==> src/rtl/regwb_arbiter_if.sv <==
// regwb_arbiter_if: producer handshakes, register-file write port and
// decode hazard lookup shared by the write-back scheduler and its users.
interface regwb_arbiter_if #(
    parameter int DW = 32
);
    logic          alu_valid;
    logic [3:0]    alu_addr;
    logic [DW-1:0] alu_data;
    logic          alu_ready;
    logic          mem_valid;
    logic [3:0]    mem_addr;
    logic [DW-1:0] mem_data;
    logic          mem_ready;
    logic          we;
    logic [3:0]    wa;
    logic [DW-1:0] wd;
    logic [3:0]    rd_addr1;
    logic [3:0]    rd_addr2;
    logic          hazard;
    logic          busy;

    modport master (
        output alu_valid, alu_addr, alu_data,
        output mem_valid, mem_addr, mem_data,
        output rd_addr1, rd_addr2,
        input  alu_ready, mem_ready,
        input  we, wa, wd, hazard, busy
    );

    modport slave (
        input  alu_valid, alu_addr, alu_data,
        input  mem_valid, mem_addr, mem_data,
        input  rd_addr1, rd_addr2,
        output alu_ready, mem_ready,
        output we, wa, wd, hazard, busy
    );
endinterface

==> src/rtl/regwb_arbiter.sv <==
// regwb_arbiter: two-source write-back scheduler for the register file port.
// Entries drain oldest-first by sequence stamp through a registered stage.
module regwb_arbiter #(
    parameter int DW     = 32,
    parameter int QDEPTH = 2
) (
    input logic            clk,
    input logic            reset,
    regwb_arbiter_if.slave bus
);
    localparam int IW = (QDEPTH > 1) ? $clog2(QDEPTH) : 1;
    localparam int PW = IW + 1;
    localparam int SW = (QDEPTH <= 2) ? 3 : $clog2(4 * QDEPTH);
    localparam logic [PW-1:0] FULL = PW'(QDEPTH);
    localparam logic [IW-1:0] IMSK = IW'(QDEPTH - 1);
    localparam logic [SW-1:0] HALF = SW'(1 << (SW - 1));

    logic [3:0]    addr_q [2][QDEPTH];
    logic [DW-1:0] data_q [2][QDEPTH];
    logic [SW-1:0] stmp_q [2][QDEPTH];
    logic [PW-1:0] wr_q [2];
    logic [PW-1:0] rd_q [2];
    logic [SW-1:0] seq_q, seq_d;
    logic          we_q, we_d;
    logic [3:0]    wa_q, wa_d;
    logic [DW-1:0] wd_q, wd_d;

    logic [PW-1:0] cnt [2];
    logic [1:0]    rdy, push, pop, head_v;
    logic [3:0]    in_addr [2];
    logic [DW-1:0] in_data [2];
    logic [SW-1:0] in_stmp [2];
    logic [SW-1:0] head_stmp [2];
    logic          haz;

    function automatic logic [IW-1:0] ix(input logic [PW-1:0] p);
        return p[IW-1:0] & IMSK;
    endfunction

    // Modular age test; valid while at most half the stamp space is in flight.
    function automatic logic older(input logic [SW-1:0] a,
                                   input logic [SW-1:0] b);
        logic [SW-1:0] d;
        d = b - a;
        return (d != '0) && (d <= HALF);
    endfunction

    always_comb begin
        in_addr[0] = bus.alu_addr;
        in_data[0] = bus.alu_data;
        in_addr[1] = bus.mem_addr;
        in_data[1] = bus.mem_data;
        for (int s = 0; s < 2; s++) begin
            cnt[s]       = wr_q[s] - rd_q[s];
            rdy[s]       = (cnt[s] != FULL);
            head_v[s]    = (cnt[s] != '0);
            head_stmp[s] = stmp_q[s][ix(rd_q[s])];
        end
        push[0]    = bus.alu_valid & rdy[0];
        push[1]    = bus.mem_valid & rdy[1];
        in_stmp[0] = seq_q;
        in_stmp[1] = seq_q + SW'(push[0]);
        seq_d      = seq_q + SW'(push[0]) + SW'(push[1]);
        pop[0] = head_v[0] &
                 (~head_v[1] | older(head_stmp[0], head_stmp[1]));
        pop[1] = head_v[1] & ~pop[0];
        we_d = |head_v;
        wa_d = wa_q;
        wd_d = wd_q;
        if (pop[0]) begin
            wa_d = addr_q[0][ix(rd_q[0])];
            wd_d = data_q[0][ix(rd_q[0])];
        end else if (pop[1]) begin
            wa_d = addr_q[1][ix(rd_q[1])];
            wd_d = data_q[1][ix(rd_q[1])];
        end
    end

    always_comb begin
        haz = we_q & ((wa_q == bus.rd_addr1) | (wa_q == bus.rd_addr2));
        for (int s = 0; s < 2; s++) begin
            for (int j = 0; j < QDEPTH; j++) begin
                if ((PW'(j) < cnt[s]) &&
                    ((addr_q[s][ix(rd_q[s] + PW'(j))] == bus.rd_addr1) ||
                     (addr_q[s][ix(rd_q[s] + PW'(j))] == bus.rd_addr2)))
                    haz = 1'b1;
            end
        end
    end

    always_ff @(posedge clk) begin
        if (reset) begin
            for (int s = 0; s < 2; s++) begin
                wr_q[s] <= '0;
                rd_q[s] <= '0;
            end
            seq_q <= '0;
            we_q  <= 1'b0;
            wa_q  <= '0;
            wd_q  <= '0;
        end else begin
            for (int s = 0; s < 2; s++) begin
                if (push[s]) begin
                    addr_q[s][ix(wr_q[s])] <= in_addr[s];
                    data_q[s][ix(wr_q[s])] <= in_data[s];
                    stmp_q[s][ix(wr_q[s])] <= in_stmp[s];
                    wr_q[s] <= wr_q[s] + PW'(1);
                end
                if (pop[s])
                    rd_q[s] <= rd_q[s] + PW'(1);
            end
            seq_q <= seq_d;
            we_q  <= we_d;
            wa_q  <= wa_d;
            wd_q  <= wd_d;
        end
    end

    assign bus.alu_ready = rdy[0];
    assign bus.mem_ready = rdy[1];
    assign bus.we        = we_q;
    assign bus.wa        = wa_q;
    assign bus.wd        = wd_q;
    assign bus.hazard    = haz;
    assign bus.busy      = we_q | (|head_v);
endmodule

==> src/flat_wrapper.sv <==
// flat-port wrapper written by rule: the top's interface ports become plain ports
module regwb_arbiter_flat 
#(
    parameter int DW     = 32,
    parameter int QDEPTH = 2
)
  (clk, reset, bus_alu_valid, bus_alu_addr, bus_alu_data, bus_mem_valid, bus_mem_addr, bus_mem_data, bus_rd_addr1, bus_rd_addr2, bus_alu_ready, bus_mem_ready, bus_we, bus_wa, bus_wd, bus_hazard, bus_busy);
  regwb_arbiter_if #(.DW(DW)) bus_i ();
  input logic clk;
  input logic reset;
  input wire logic [$bits(bus_i.alu_valid)-1:0] bus_alu_valid;
  input wire logic [$bits(bus_i.alu_addr)-1:0] bus_alu_addr;
  input wire logic [$bits(bus_i.alu_data)-1:0] bus_alu_data;
  input wire logic [$bits(bus_i.mem_valid)-1:0] bus_mem_valid;
  input wire logic [$bits(bus_i.mem_addr)-1:0] bus_mem_addr;
  input wire logic [$bits(bus_i.mem_data)-1:0] bus_mem_data;
  input wire logic [$bits(bus_i.rd_addr1)-1:0] bus_rd_addr1;
  input wire logic [$bits(bus_i.rd_addr2)-1:0] bus_rd_addr2;
  output wire logic [$bits(bus_i.alu_ready)-1:0] bus_alu_ready;
  output wire logic [$bits(bus_i.mem_ready)-1:0] bus_mem_ready;
  output wire logic [$bits(bus_i.we)-1:0] bus_we;
  output wire logic [$bits(bus_i.wa)-1:0] bus_wa;
  output wire logic [$bits(bus_i.wd)-1:0] bus_wd;
  output wire logic [$bits(bus_i.hazard)-1:0] bus_hazard;
  output wire logic [$bits(bus_i.busy)-1:0] bus_busy;
  assign bus_i.alu_valid = bus_alu_valid;
  assign bus_i.alu_addr = bus_alu_addr;
  assign bus_i.alu_data = bus_alu_data;
  assign bus_i.mem_valid = bus_mem_valid;
  assign bus_i.mem_addr = bus_mem_addr;
  assign bus_i.mem_data = bus_mem_data;
  assign bus_i.rd_addr1 = bus_rd_addr1;
  assign bus_i.rd_addr2 = bus_rd_addr2;
  assign bus_alu_ready = bus_i.alu_ready;
  assign bus_mem_ready = bus_i.mem_ready;
  assign bus_we = bus_i.we;
  assign bus_wa = bus_i.wa;
  assign bus_wd = bus_i.wd;
  assign bus_hazard = bus_i.hazard;
  assign bus_busy = bus_i.busy;
  regwb_arbiter #(.DW(DW), .QDEPTH(QDEPTH)) u_core (.clk(clk), .reset(reset), .bus(bus_i));
endmodule
==> config.mk <==
export PLATFORM = ihp-sg13g2
export DESIGN_NAME = regwb_arbiter_flat
export DESIGN_NICKNAME = d
export VERILOG_FILES = /design/src/rtl/regwb_arbiter_if.sv /design/src/rtl/regwb_arbiter.sv /design/src/flat_wrapper.sv
export SDC_FILE = /design/constraint.sdc
export NUM_CORES = 1
export LEC_CHECK = 0
export ABC_CLOCK_PERIOD_IN_PS = 1800
export BUFFER_PORTS_ARGS = -buffer_cell sg13g2_buf_4
export CORE_MARGIN = 20
export CORE_UTILIZATION = 59
export CTS_BUF_LIST = sg13g2_buf_8
export CTS_CLUSTER_DIAMETER = 150
export CTS_CLUSTER_SIZE = 4
export DETAILED_ROUTE_END_ITERATION = 10
export PLACE_DENSITY = 0.8
export SETUP_SLACK_MARGIN = 0.05
export SLEW_MARGIN = 20
export SYNTH_ARGS = -nofsm -noshare
export SYNTH_HDL_FRONTEND = slang
export SYNTH_SLANG_ARGS = --single-unit
==> constraint.sdc <==
create_clock -name clk -period 1.8 [get_ports clk]
set_input_delay 0.09 -clock clk [delete_from_list [all_inputs] [get_ports clk]]
set_output_delay 0.09 -clock clk [all_outputs]
set_load 0.01 [all_outputs]
## Word level (Yosys, flattened, before mapping)

Memory sizes are Yosys's and may differ from the RTL's.
Index checks and enable logic that the tools add are counted.

- Flip-flop bits (word level): 40
- Bits in writable memories: 164
- Input port bits: 84
- Output and inout bits: 41
- Word-level logic and storage cells: 147
- Memories kept: 5

- Add/sub/neg operators: 9
- $lt $le $gt $ge: 13
- Equal/unequal tests: 12
- Multiplexer cells: 68
- Bitwise gates (word level): 20
- Reduce and logical (&&, ||, !) cells: 16

Memory list:

| name | depth | width | read ports | clocked after Yosys merged registers in | wr ports | line | text |
|---|---|---|---|---|---|---|---|
| u_core.data_q | 2 | 64 | 2 | 0 | 2 | regwb_arbiter.sv:19 | `logic [DW-1:0] data_q [2][QDEPTH];` |
| u_core.addr_q | 2 | 8 | 2 | 0 | 2 | regwb_arbiter.sv:18 | `logic [3:0] addr_q [2][QDEPTH];` |
| u_core.stmp_q | 2 | 6 | 2 | 0 | 2 | regwb_arbiter.sv:20 | `logic [SW-1:0] stmp_q [2][QDEPTH];` |
| u_core.rd_q | 2 | 2 | 2 | 0 | 2 | regwb_arbiter.sv:22 | `logic [PW-1:0] rd_q [2];` |
| u_core.wr_q | 2 | 2 | 2 | 0 | 2 | regwb_arbiter.sv:21 | `logic [PW-1:0] wr_q [2];` |

Operators with widths:

| operator | count |
|---|---|
| two-way mux 32 bit | 10 |
| two-way mux 64 bit | 2 |
| demux 32 bit (select 1 bit) | 2 |
| two-way mux 4 bit | 16 |
| == test 4 bit | 10 |
| two-way mux 3 bit | 8 |
| two-way mux 1 bit | 18 |
| two-way mux 8 bit | 2 |
| greater-or-equal comparator 2 bit (second input constant) | 6 |
| two-way mux 6 bit | 2 |
| NOT 1 -> 2 bit | 6 |
| adder 2 x 1 -> 2 bit (second input constant) | 4 |
| demux 4 bit (select 1 bit) | 2 |
| less-than comparator 1 x 2 -> 1 bit (first input constant) | 4 |
| two-way mux 2 bit | 4 |
| logical AND 1 bit | 7 |
| OR 1 bit | 7 |
| adder 3 x 1 -> 3 bit | 2 |
| demux 3 bit (select 1 bit) | 2 |
| nonzero test 2 bit | 3 |
| AND 1 bit | 5 |
| logical OR 1 bit | 4 |
| less-than comparator 2 x 1 -> 1 bit (second input constant) | 2 |
| != test 2 bit (second input constant) | 2 |
| 6 further kinds | 8 |

## Longest topological paths before layout

Gate-level depths: netlist (run 1).

- Depth after elaboration: 15
- Gate-level depth with buffers: 10
- Depth with buffers taken out: 6

## Worst setup path before layout (run 1)

Ideal clock, no wire load.

- Path type: reg-to-reg
- From: memory u_core.rd_q[0][0] (netlist bit)
- To: register u_core.wd_q[0] (netlist: u_core.bus.wd[0])
- Setup time: 117 ps
- Arrival time: 1307 ps
- Setup slack: 377 ps
- Stages on the path, launching flop included: 10
- Path buffers: 3
- Clock period less this slack: 1423 ps
- Cells stage by stage: dfrbpq_1 -> buf_8 -> buf_2 -> nand2b_1 -> nand3_1 -> a21oi_2 -> mux2_2 -> nor3_2 -> buf_8 -> a21o_1

RTL lines:

| item | line | text |
|---|---|---|
| start, declared | regwb_arbiter.sv:22 |  |
| end signal, assigned | regwb_arbiter.sv:115 | `wd_q <= wd_d;` |
| end, declared | regwb_arbiter.sv:26 | `logic [DW-1:0] wd_q, wd_d;` |

==> results.md, run 1 <==
- Maximum clock frequency: 0.609 GHz
- Critical Path RT: 1.71 ns
- Power Dens Cells: 825 nW/µm²
- CP Cell Sequence: buf_4, buf_4, mux2_1, xnor2_1, nand4_1, a21oi_1, a21oi_1, nand4_1, buf_4
- Count of state elements after synthesis: 204
- Max-slew violation count: 0
- I/O Buffers: 124
- Seq/Total Area, Yosys: 55.2%
- Routability cong.: 0.531
- Worst skew pair latency: 0.29 ns
- Synth Instances: 822
- Global-route wire length before repair: 55300 µm
- Maximum clock path buffer count: 3
- Critical Path Max Stage Delay: 0.22 ns
- Type of origin of the critical path: register
- Antenna-violating nets left: 0
- Metal2 WL: 20600 µm
- Hold Path Class: in2reg
- CP endpoint kind: output port
- Main synth FF type: dfrbpq_1
- Buf+Inv Stages, Crit Path: 3
- TAP cells: 0
- Most frequent cells after synthesis: 232 x mux2_1, 204 x dfrbpq_1, 50 x o21ai_1
- Fin area: 24300 µm²
- GR Util All Layers: 10.6%
- Status: finished, final reports clean
- Initial detailed-routing violation count: 301
- Critical path arrival: 1.55 ns
- CP most frequent cell: buf_4
- Static Leak: 561 nW
- Area contributors post-synth: dfrbpq_1 55%, mux2_1 23%, o21ai_1 2.5%
- Die Y: 215 µm
- Final-stage net count: 1389
- RSZ-0062 raised after global routing: no
- Core area: 29700 µm²
- Worst clock skew: 0.00752 ns
- Hold Path Depth: 4
- Share of layout cells above drive strength 1: 16.7%
- Number of global-route vias before repair: 7738
- Die X: 215 µm
- Max Cap Viol: 0
- Count leader, synth: mux2_1
- CTS tree: built
- Pre-antenna DRT Iters: 4
- Avg Inst Size Synth: 22.0 µm²
- Die area: 46300 µm²
- Initial antenna violation count: 0
- Detailed Place HPWL: 26700 µm
- Distinct cells, synth: 30
- R2R depth: 6
- Warnings, synthesis: 1
- Largest net degree at the start of global routing: 9
- Worst-path maximum fanout: 8
- Setup TNS Final: 0 ns
- Part of the cycle the worst path needs: 91.2%
- Vias per cell: 5.55
- Setup ws final: 0.159 ns
- Slowest stage cell, crit path: dfrbpq_2
- Pins over their fanout limit: 0
- Slew @ Worst Pin: 0.287 ns
- Clk sinks: 204
- Metal4 WL: 1370 µm
- Rows: 45
- Drc violations: 0
- Cell taking the most area after synthesis: dfrbpq_1
- Critical path class: reg2out
- Top delay family on crit path: buffers and inverters
- Clock root buffer: buf_8
- H-tree depth: 3
- Drt total wl: 36300 µm
- Layout filler cell count: 1041
- Synth-to-layout area growth: 34.0%
- Synth Cell Area: 18100 µm²
- Storage element area: 10000 µm²
- Peak supply drop: 9.17 mV
- Hold Vio Cnt, Final: 0
- Vias: 7256
- Multi-input gate area: 7390 µm²
- Final min period: 1.64 ns
- CTS buffer count: 60
- Layout Utilization: 81.6%
- Pre-CTS setup slack: 0.157 ns
- # IOs: 125
- Post-placement cell area: 21500 µm²
- Wire per inst: 27.8 µm
- Area fraction of the dominant cell type after synthesis: 55.2%
- Clock transition at the registers of the reported paths: 0.02 ns
- Congestion Overflow GR: 0
- N_diodes: 0
- Metal3 wire len: 14400 µm
- Slew margin rel.: 88.6%
- Final setup fails: 0
- Initial Util: 60.9%
- CP Depth: 9
## layer usage
| layer | vias up | share of wire (%) | GRT usage [%] |
|---|---|---|---|
| Metal5 | - | 0 | 0 |
| Metal4 | 0 | 3.8 | 0.654 |
| Metal3 | 165 | 40 | 15.1 |
| Metal2 | 3281 | 57 | 28.0 |
| Metal1 | 3810 | - | - |
## worst min-delay path, stage by stage
cell and delay, ns:
buf_4 0.06, nand2_1 0.07, xnor2_1 0.09, nor2_1 0.04
## path summary, 6_finish.rpt
check	slack [ns]	to	start
setup reg to reg	0.17	u_core.data_q[0][85]	u_core.wr_q[0][2]
hold reg to reg	0.31	u_core.stmp_q[0][9]	u_core.stmp_q[0][9]
hold / removal	0.11	u_core.seq_q[0]	bus_mem_valid
setup / recovery	0.16	bus_hazard	u_core.rd_q[0][2]
## per-stage QoR
stage	hold WS [ns]	power [mW]	instances
final	0.107	20.0	1308
after global routing	0.0740	20.9	1308
after CTS	0.0777	19.9	1305
after detailed placement	0.253	15.8	1167
after global placement	0.252	15.6	1165
after floorplan	0.219	13.9	1025
## registers in the layout, summed over array words and instances (netlist names)
signal,cells
u_core.addr_q,16
u_core.bus.wa,4
u_core.bus.wd,32
u_core.bus.we,1
u_core.data_q,128
u_core.rd_q,4
u_core.seq_q,3
u_core.stmp_q,12
u_core.wr_q,4
## placed cells by master, fill, tap and decap left out, types with 11 or more instances in the layout
cell type | synthesis | final
a21o_1 | 25 | 25
a21oi_1 | 12 | 12
a22oi_1 | 11 | 11
buf_1 | 30 | 62
buf_2 | 23 | 11
buf_4 | 5 | 128
buf_8 | 6 | 73
dfrbpq_1 | 204 | 203
dlygate4sd3_1 | 0 | 73
inv_1 | 12 | 12
mux2_1 | 232 | 232
nand2_1 | 39 | 39
nand2b_1 | 13 | 13
nand3_1 | 27 | 27
nor2_1 | 35 | 35
o21ai_1 | 50 | 50
tiehi | 1 | 204
xnor2_1 | 30 | 30
xor2_1 | 29 | 29
## area by class of cell
class                   instances  area share [%]
tie cells                     204            6.10
clock buffers                  65            6.32
multi-input cells             541            30.5
inverters                      12           0.269
flip-flops and latches        204            41.2
repair buffers                282            15.6
## timing repair
action,in CTS,in global routing
setup buffers,0,3
hold buffers,73,0
resized for setup,3,7
pin swaps,0,2
endpoints found under the hold margin,141,0
endpoints found under the setup margin,1,31
## report_power, final
| group | total [mW] | switching, mW | internal, mW |
|---|---|---|---|
| Clock | 4.00 | 1.36 | 2.63 |
| Combinational | 6.05 | 2.69 | 3.36 |
| Sequential | 9.96 | 0.892 | 9.07 |
| Total | 20.0 | 4.95 | 15.1 |
## logic make-up after synthesis
kind of cell,share of synthesized area [%]
AOI/OAI and AO/OA,5.76
xor gates and xnor gates,4.73
buffers and inverters,3.90
DFF,55.2
muxes,23.4
other,0.0401
and+or+nand+nor,6.98
Note: power is estimated with default switching activity, not from simulation.
==> inputs of run 2 (changes only) <==
- ABC_CLOCK_PERIOD_IN_PS: 1800 -> 2000
- CORE_UTILIZATION: 59 -> 50
- PLACE_DENSITY: 0.8 -> 0.69
- clock period: 1.8 -> 2 ns (I/O delays scaled with it)
==> results.md, run 2 (synthesized netlist as in run 1, its figures left out) <==
- Hold Worst Slack: 0.0247 ns
- Congestion Overflow GR: 0
- Vias per cell: 5.32
- Slew margin rel.: 83.6%
- Slew @ Worst Pin: 0.411 ns
- TAP cells: 0
- Pre-CTS setup slack: 0.256 ns
- Drc violations: 0
- Initial antenna violation count: 0
- GRT Metal4 Usage: 0.0831%
- CTS buffer count: 60
- Status: finished, final reports clean
- Metal3 wire len: 14300 µm
- RSZ-0062 raised after global routing: no
- Clk sinks: 204
- Die X: 230 µm
- N_diodes: 0
- Worst clock skew: 0.00759 ns
- Static Leak: 892 nW
- I/O Buffers: 124
- Core area: 35200 µm²
- Share of layout cells above drive strength 1: 15.5%
- Synth-to-layout area growth: 32.5%
- Setup TNS Final: 0 ns
- Hold Path Depth: 2
- Critical Path RT: 1.90 ns
- Largest net degree at the start of global routing: 9
- Final min period: 1.83 ns
- Final-stage net count: 1377
- Layout filler cell count: 1597
- # IOs: 125
- Hold Vio Cnt, Final: 0
- Part of the cycle the worst path needs: 91.3%
- Max-slew violation count: 0
- GR Util All Layers: 8.66%
- Detailed Place HPWL: 26800 µm
- Metal4 WL: 657 µm
- Clock root buffer: buf_8
- Maximum clock frequency: 0.548 GHz
- Die Y: 230 µm
- Die area: 53000 µm²
- Critical path class: reg2out
- Critical path arrival: 1.73 ns
- Largest register FFs: 128
- Max Cap Viol: 0
- Final setup fails: 0
- Hold Path Class: in2reg
- Pins over their fanout limit: 0
- Most used routing layer: Metal2
- Metal2 WL: 19600 µm
- Peak supply drop: 11.9 mV
- Worst-path maximum fanout: 8
- Layout Utilization: 68.1%
- Initial Util: 51.4%
- Drt total wl: 34600 µm
- Rows: 49
- Clock transition at the registers of the reported paths: 0.03 ns
- Worst skew pair latency: 0.28 ns
- CTS tree: built
- Antenna-violating nets left: 0
- Tot Pwr: 17.7 mW
- Number of global-route vias before repair: 7444
- H-tree depth: 3
- Routability cong.: 0.515
- R2R depth: 8
- CP endpoint kind: output port
- Setup ws final: 0.174 ns
- Commonest non-fill, non-tap cells in the layout: 232 x mux2_1, 204 x dfrbpq_1, 204 x tiehi
- Most common cell after layout, fill and taps aside: mux2_1
- Power Dens Cells: 737 nW/µm²
- Initial detailed-routing violation count: 315
- Pre-antenna DRT Iters: 4
- Global-route wire length before repair: 52700 µm
- Type of origin of the critical path: register
- Vias: 6899
- GR Layer Usage Metal2: 22.6%
- Maximum clock path buffer count: 3
- Wire per inst: 26.7 µm
- Metal3 Usage GRT: 13.0%
## run 2: cell count changes in the layout (fill, tap and decap cells not counted), sizes merged
cell / before / now
buf: 274 / 265
dlygate4sd3: 73 / 70
## run 2: final cells by class
type / count / area (µm²) / area share, %
clock buffer: 65 / 1530 / 6.39
inverter: 12 / 65.3 / 0.272
multi-input combinational: 541 / 7390 / 30.8
sequential: 204 / 9990 / 41.7
tie: 204 / 1480 / 6.17
timing repair buffer: 270 / 3510 / 14.7
## run 2: path summary, 6_finish.rpt
kind | slack (ns) | startpoint | end
setup / recovery | 0.17 | u_core.rd_q[0][2] | bus_hazard
hold / removal | 0.02 | bus_alu_data[21] | u_core.data_q[0][21]
setup reg to reg | 0.24 | u_core.rd_q[0][2] | u_core.bus.wd[28]
hold reg to reg | 0.30 | u_core.stmp_q[0][7] | u_core.stmp_q[0][7]
## run 2: per-stage QoR
stage               cell area [µm²]  cells
floorplan                     19600   1025
global placement              21300   1161
detailed placement            21300   1161
CTS                           23800   1285
global route                  24000   1296
finish                        24000   1296
## run 2: worst max-delay path, cell delays in order, from the launching register on
cell and delay (ns):
dfrbpq_1 0.25, buf_4 0.17, buf_2 0.16, mux2_1 0.23, xor2_1 0.12, nor4_1 0.22, o21ai_1 0.13, nand4_1 0.07
buf_4 0.10
## run 2: where the power goes
part	total [mW]	internal [mW]	switching [mW]
Combinational	5.16	2.83	2.32
Sequential	8.91	8.16	0.749
Clock	3.59	2.37	1.22
Total	17.7	13.4	4.29
## run 2: metal layers
metal,share of wire [%],vias up
Metal2,57,3033
Metal1,-,3785
Metal4,1.9,10
Metal5,0.17,-
Metal3,41,71
## run 2: what timing repair did
item                                    CTS  global route
endpoints found under the hold margin   102            13
hold buffers                             59            11
gates resized for setup                   1             2
endpoints found under the setup margin    1             1
setup buffers                             0             0
==> inputs of run 3 (changes only) <==
- CELL_PAD_IN_SITES_DETAIL_PLACEMENT: unset -> 1
- CELL_PAD_IN_SITES_GLOBAL_PLACEMENT: unset -> 2
- CORE_MARGIN: 20 -> 22
- CORE_UTILIZATION: 50 -> 46
- PLACE_DENSITY: 0.69 -> 0.85
- SKIP_CTS_REPAIR_TIMING: unset -> 1
==> results.md, run 3 (synthesized netlist as in run 1, its figures left out) <==
- Clock root buffer: buf_8
- Final setup fails: 0
- Type of origin of the critical path: register
- Die Y: 242 µm
- Status: finished, final reports clean
- Worst clock skew: 0.00813 ns
- Critical Path RT: 1.90 ns
- Die area: 58700 µm²
- CP endpoint kind: output port
- Die X: 242 µm
- Rows: 52
- Layout filler cell count: 2311
- Part of the cycle the worst path needs: 89.3%
- Commonest non-fill, non-tap cells in the layout: 232 x mux2_1, 204 x tiehi, 203 x dfrbpq_1
- Clock transition at the registers of the reported paths: 0.03 ns
- Top Metal Used: Metal5
- Setup ws final: 0.214 ns
- Hold Path Class: in2reg
- CTS tree: built
- RSZ-0062 raised after global routing: yes
- Core area: 39000 µm²
- Static Leak: 1000 nW
- Metal3 wire len: 16100 µm
- Detailed Place HPWL: 29300 µm
- H-tree depth: 3
- Routability cong.: 0.513
- Maximum clock frequency: 0.560 GHz
- Reg-to-reg startpoint: u_core.rd_q[0][0]
- Share of layout cells above drive strength 1: 16.4%
- Initial Util: 46.4%
- Clk sinks: 204
- Register-to-register setup slack: 0.31 ns
- Metal4 WL: 361 µm
- # IOs: 125
- Hold Path Depth: 2
- GR Util All Layers: 8.51%
- Initial detailed-routing violation count: 301
- Largest register FFs: 128
- N_diodes: 0
- Power Dens Cells: 743 nW/µm²
- WHS Endpoint: u_core.data_q[0][56]
- Drc violations: 0
- R2R depth: 8
- Hold Vio Cnt, Final: 0
- Critical path arrival: 1.69 ns
- Max Cap Viol: 0
- Vias: 6993
- Initial antenna violation count: 0
- Placed cell count: 1158
- Metal2 WL: 22000 µm
- Max-slew violation count: 0
- Slew margin rel.: 86.3%
- Multi-input gate area: 7400 µm²
- Critical path class: reg2out
- Worst skew pair latency: 0.29 ns
- Largest net degree at the start of global routing: 9
- Hold Crit Start: bus_alu_data[24]
- Slew @ Worst Pin: 0.342 ns
- FF-to-FF End: u_core.bus.wd[17]
- Non-Filler Instances: 1294
- Peak supply drop: 8.11 mV
- Final min period: 1.79 ns
- Pins over their fanout limit: 0
- Wire per inst: 29.7 µm
- TAP cells: 0
- Synth-to-layout area growth: 32.7%
- Number of global-route vias before repair: 7636
- Worst-path maximum fanout: 8
- CTS buffer count: 60
- Pre-CTS setup slack: 0.237 ns
- Congestion Overflow GR: 0
- Pre-antenna DRT Iters: 4
- Most common cell after layout, fill and taps aside: mux2_1
- Vias per cell: 5.40
- Final-stage net count: 1375
- Drt total wl: 38400 µm
- Storage element area: 10000 µm²
- Antenna-violating nets left: 0
- Global-route wire length before repair: 56700 µm
- I/O Buffers: 124
- Maximum clock path buffer count: 3
[run 3: cell type report]
class | count | share of cell area (%)
flip-flops and latches | 204 | 41.6
tie cells | 204 | 6.16
inverters | 12 | 0.272
clock buffers | 65 | 6.38
repair buffers | 268 | 14.8
multi-input cells | 541 | 30.8
[run 3: metrics by stage]
stage                     hold WS (ns)  util, %  total power [mW]  instance area (µm²)  TNS [ns]
after floorplan                  0.229        -              12.5                19600         0
after CTS                      -0.0209     58.7              17.9                22900  -0.00334
final                           0.0268     61.7              17.8                24000         0
after detailed placement         0.299     54.7              14.2                21300         0
after global routing           0.00301     61.7              18.7                24000         0
after global placement           0.298     54.7              14.1                21300         0
[run 3: critical path: stages, from the launching register on]
cell	delay, ns
dfrbpq_2	0.23
buf_2	0.14
buf_2	0.16
mux2_1	0.25
xnor2_1	0.12
nand4_1	0.17
a21oi_1	0.11
a21oi_1	0.05
nand4_1	0.07
buf_4	0.10
[run 3: how the worst max path moves through the flow]
stage | from | to | slack [ns] | cells after the start
floorplan | u_core.rd_q[0][0] | u_core.bus.wd[0] | 0.58 | 9
detailed placement | u_core.rd_q[0][0] | u_core.bus.wd[7] | 0.24 | 8
finish | u_core.rd_q[0][2] | bus_hazard | 0.21 | 9
global route | u_core.rd_q[0][2] | bus_hazard | 0.03 | 9
CTS | u_core.rd_q[0][2] | bus_hazard | -0.003 | 9
global placement | u_core.rd_q[0][0] | u_core.bus.wd[16] | 0.25 | 8
[run 3: routing by layer]
layer | up-vias | global-route usage (%)
Metal3 | 48 | 13.2
Metal1 | 3785 | -
Metal5 | - | 0
Metal4 | 2 | 0
Metal2 | 3158 | 21.9
[run 3: report_power, final]
group / switching [mW] / total [mW] / internal (mW)
Sequential: 0.778 / 8.94 / 8.16
Combinational: 2.41 / 5.28 / 2.86
Clock: 1.26 / 3.63 / 2.37
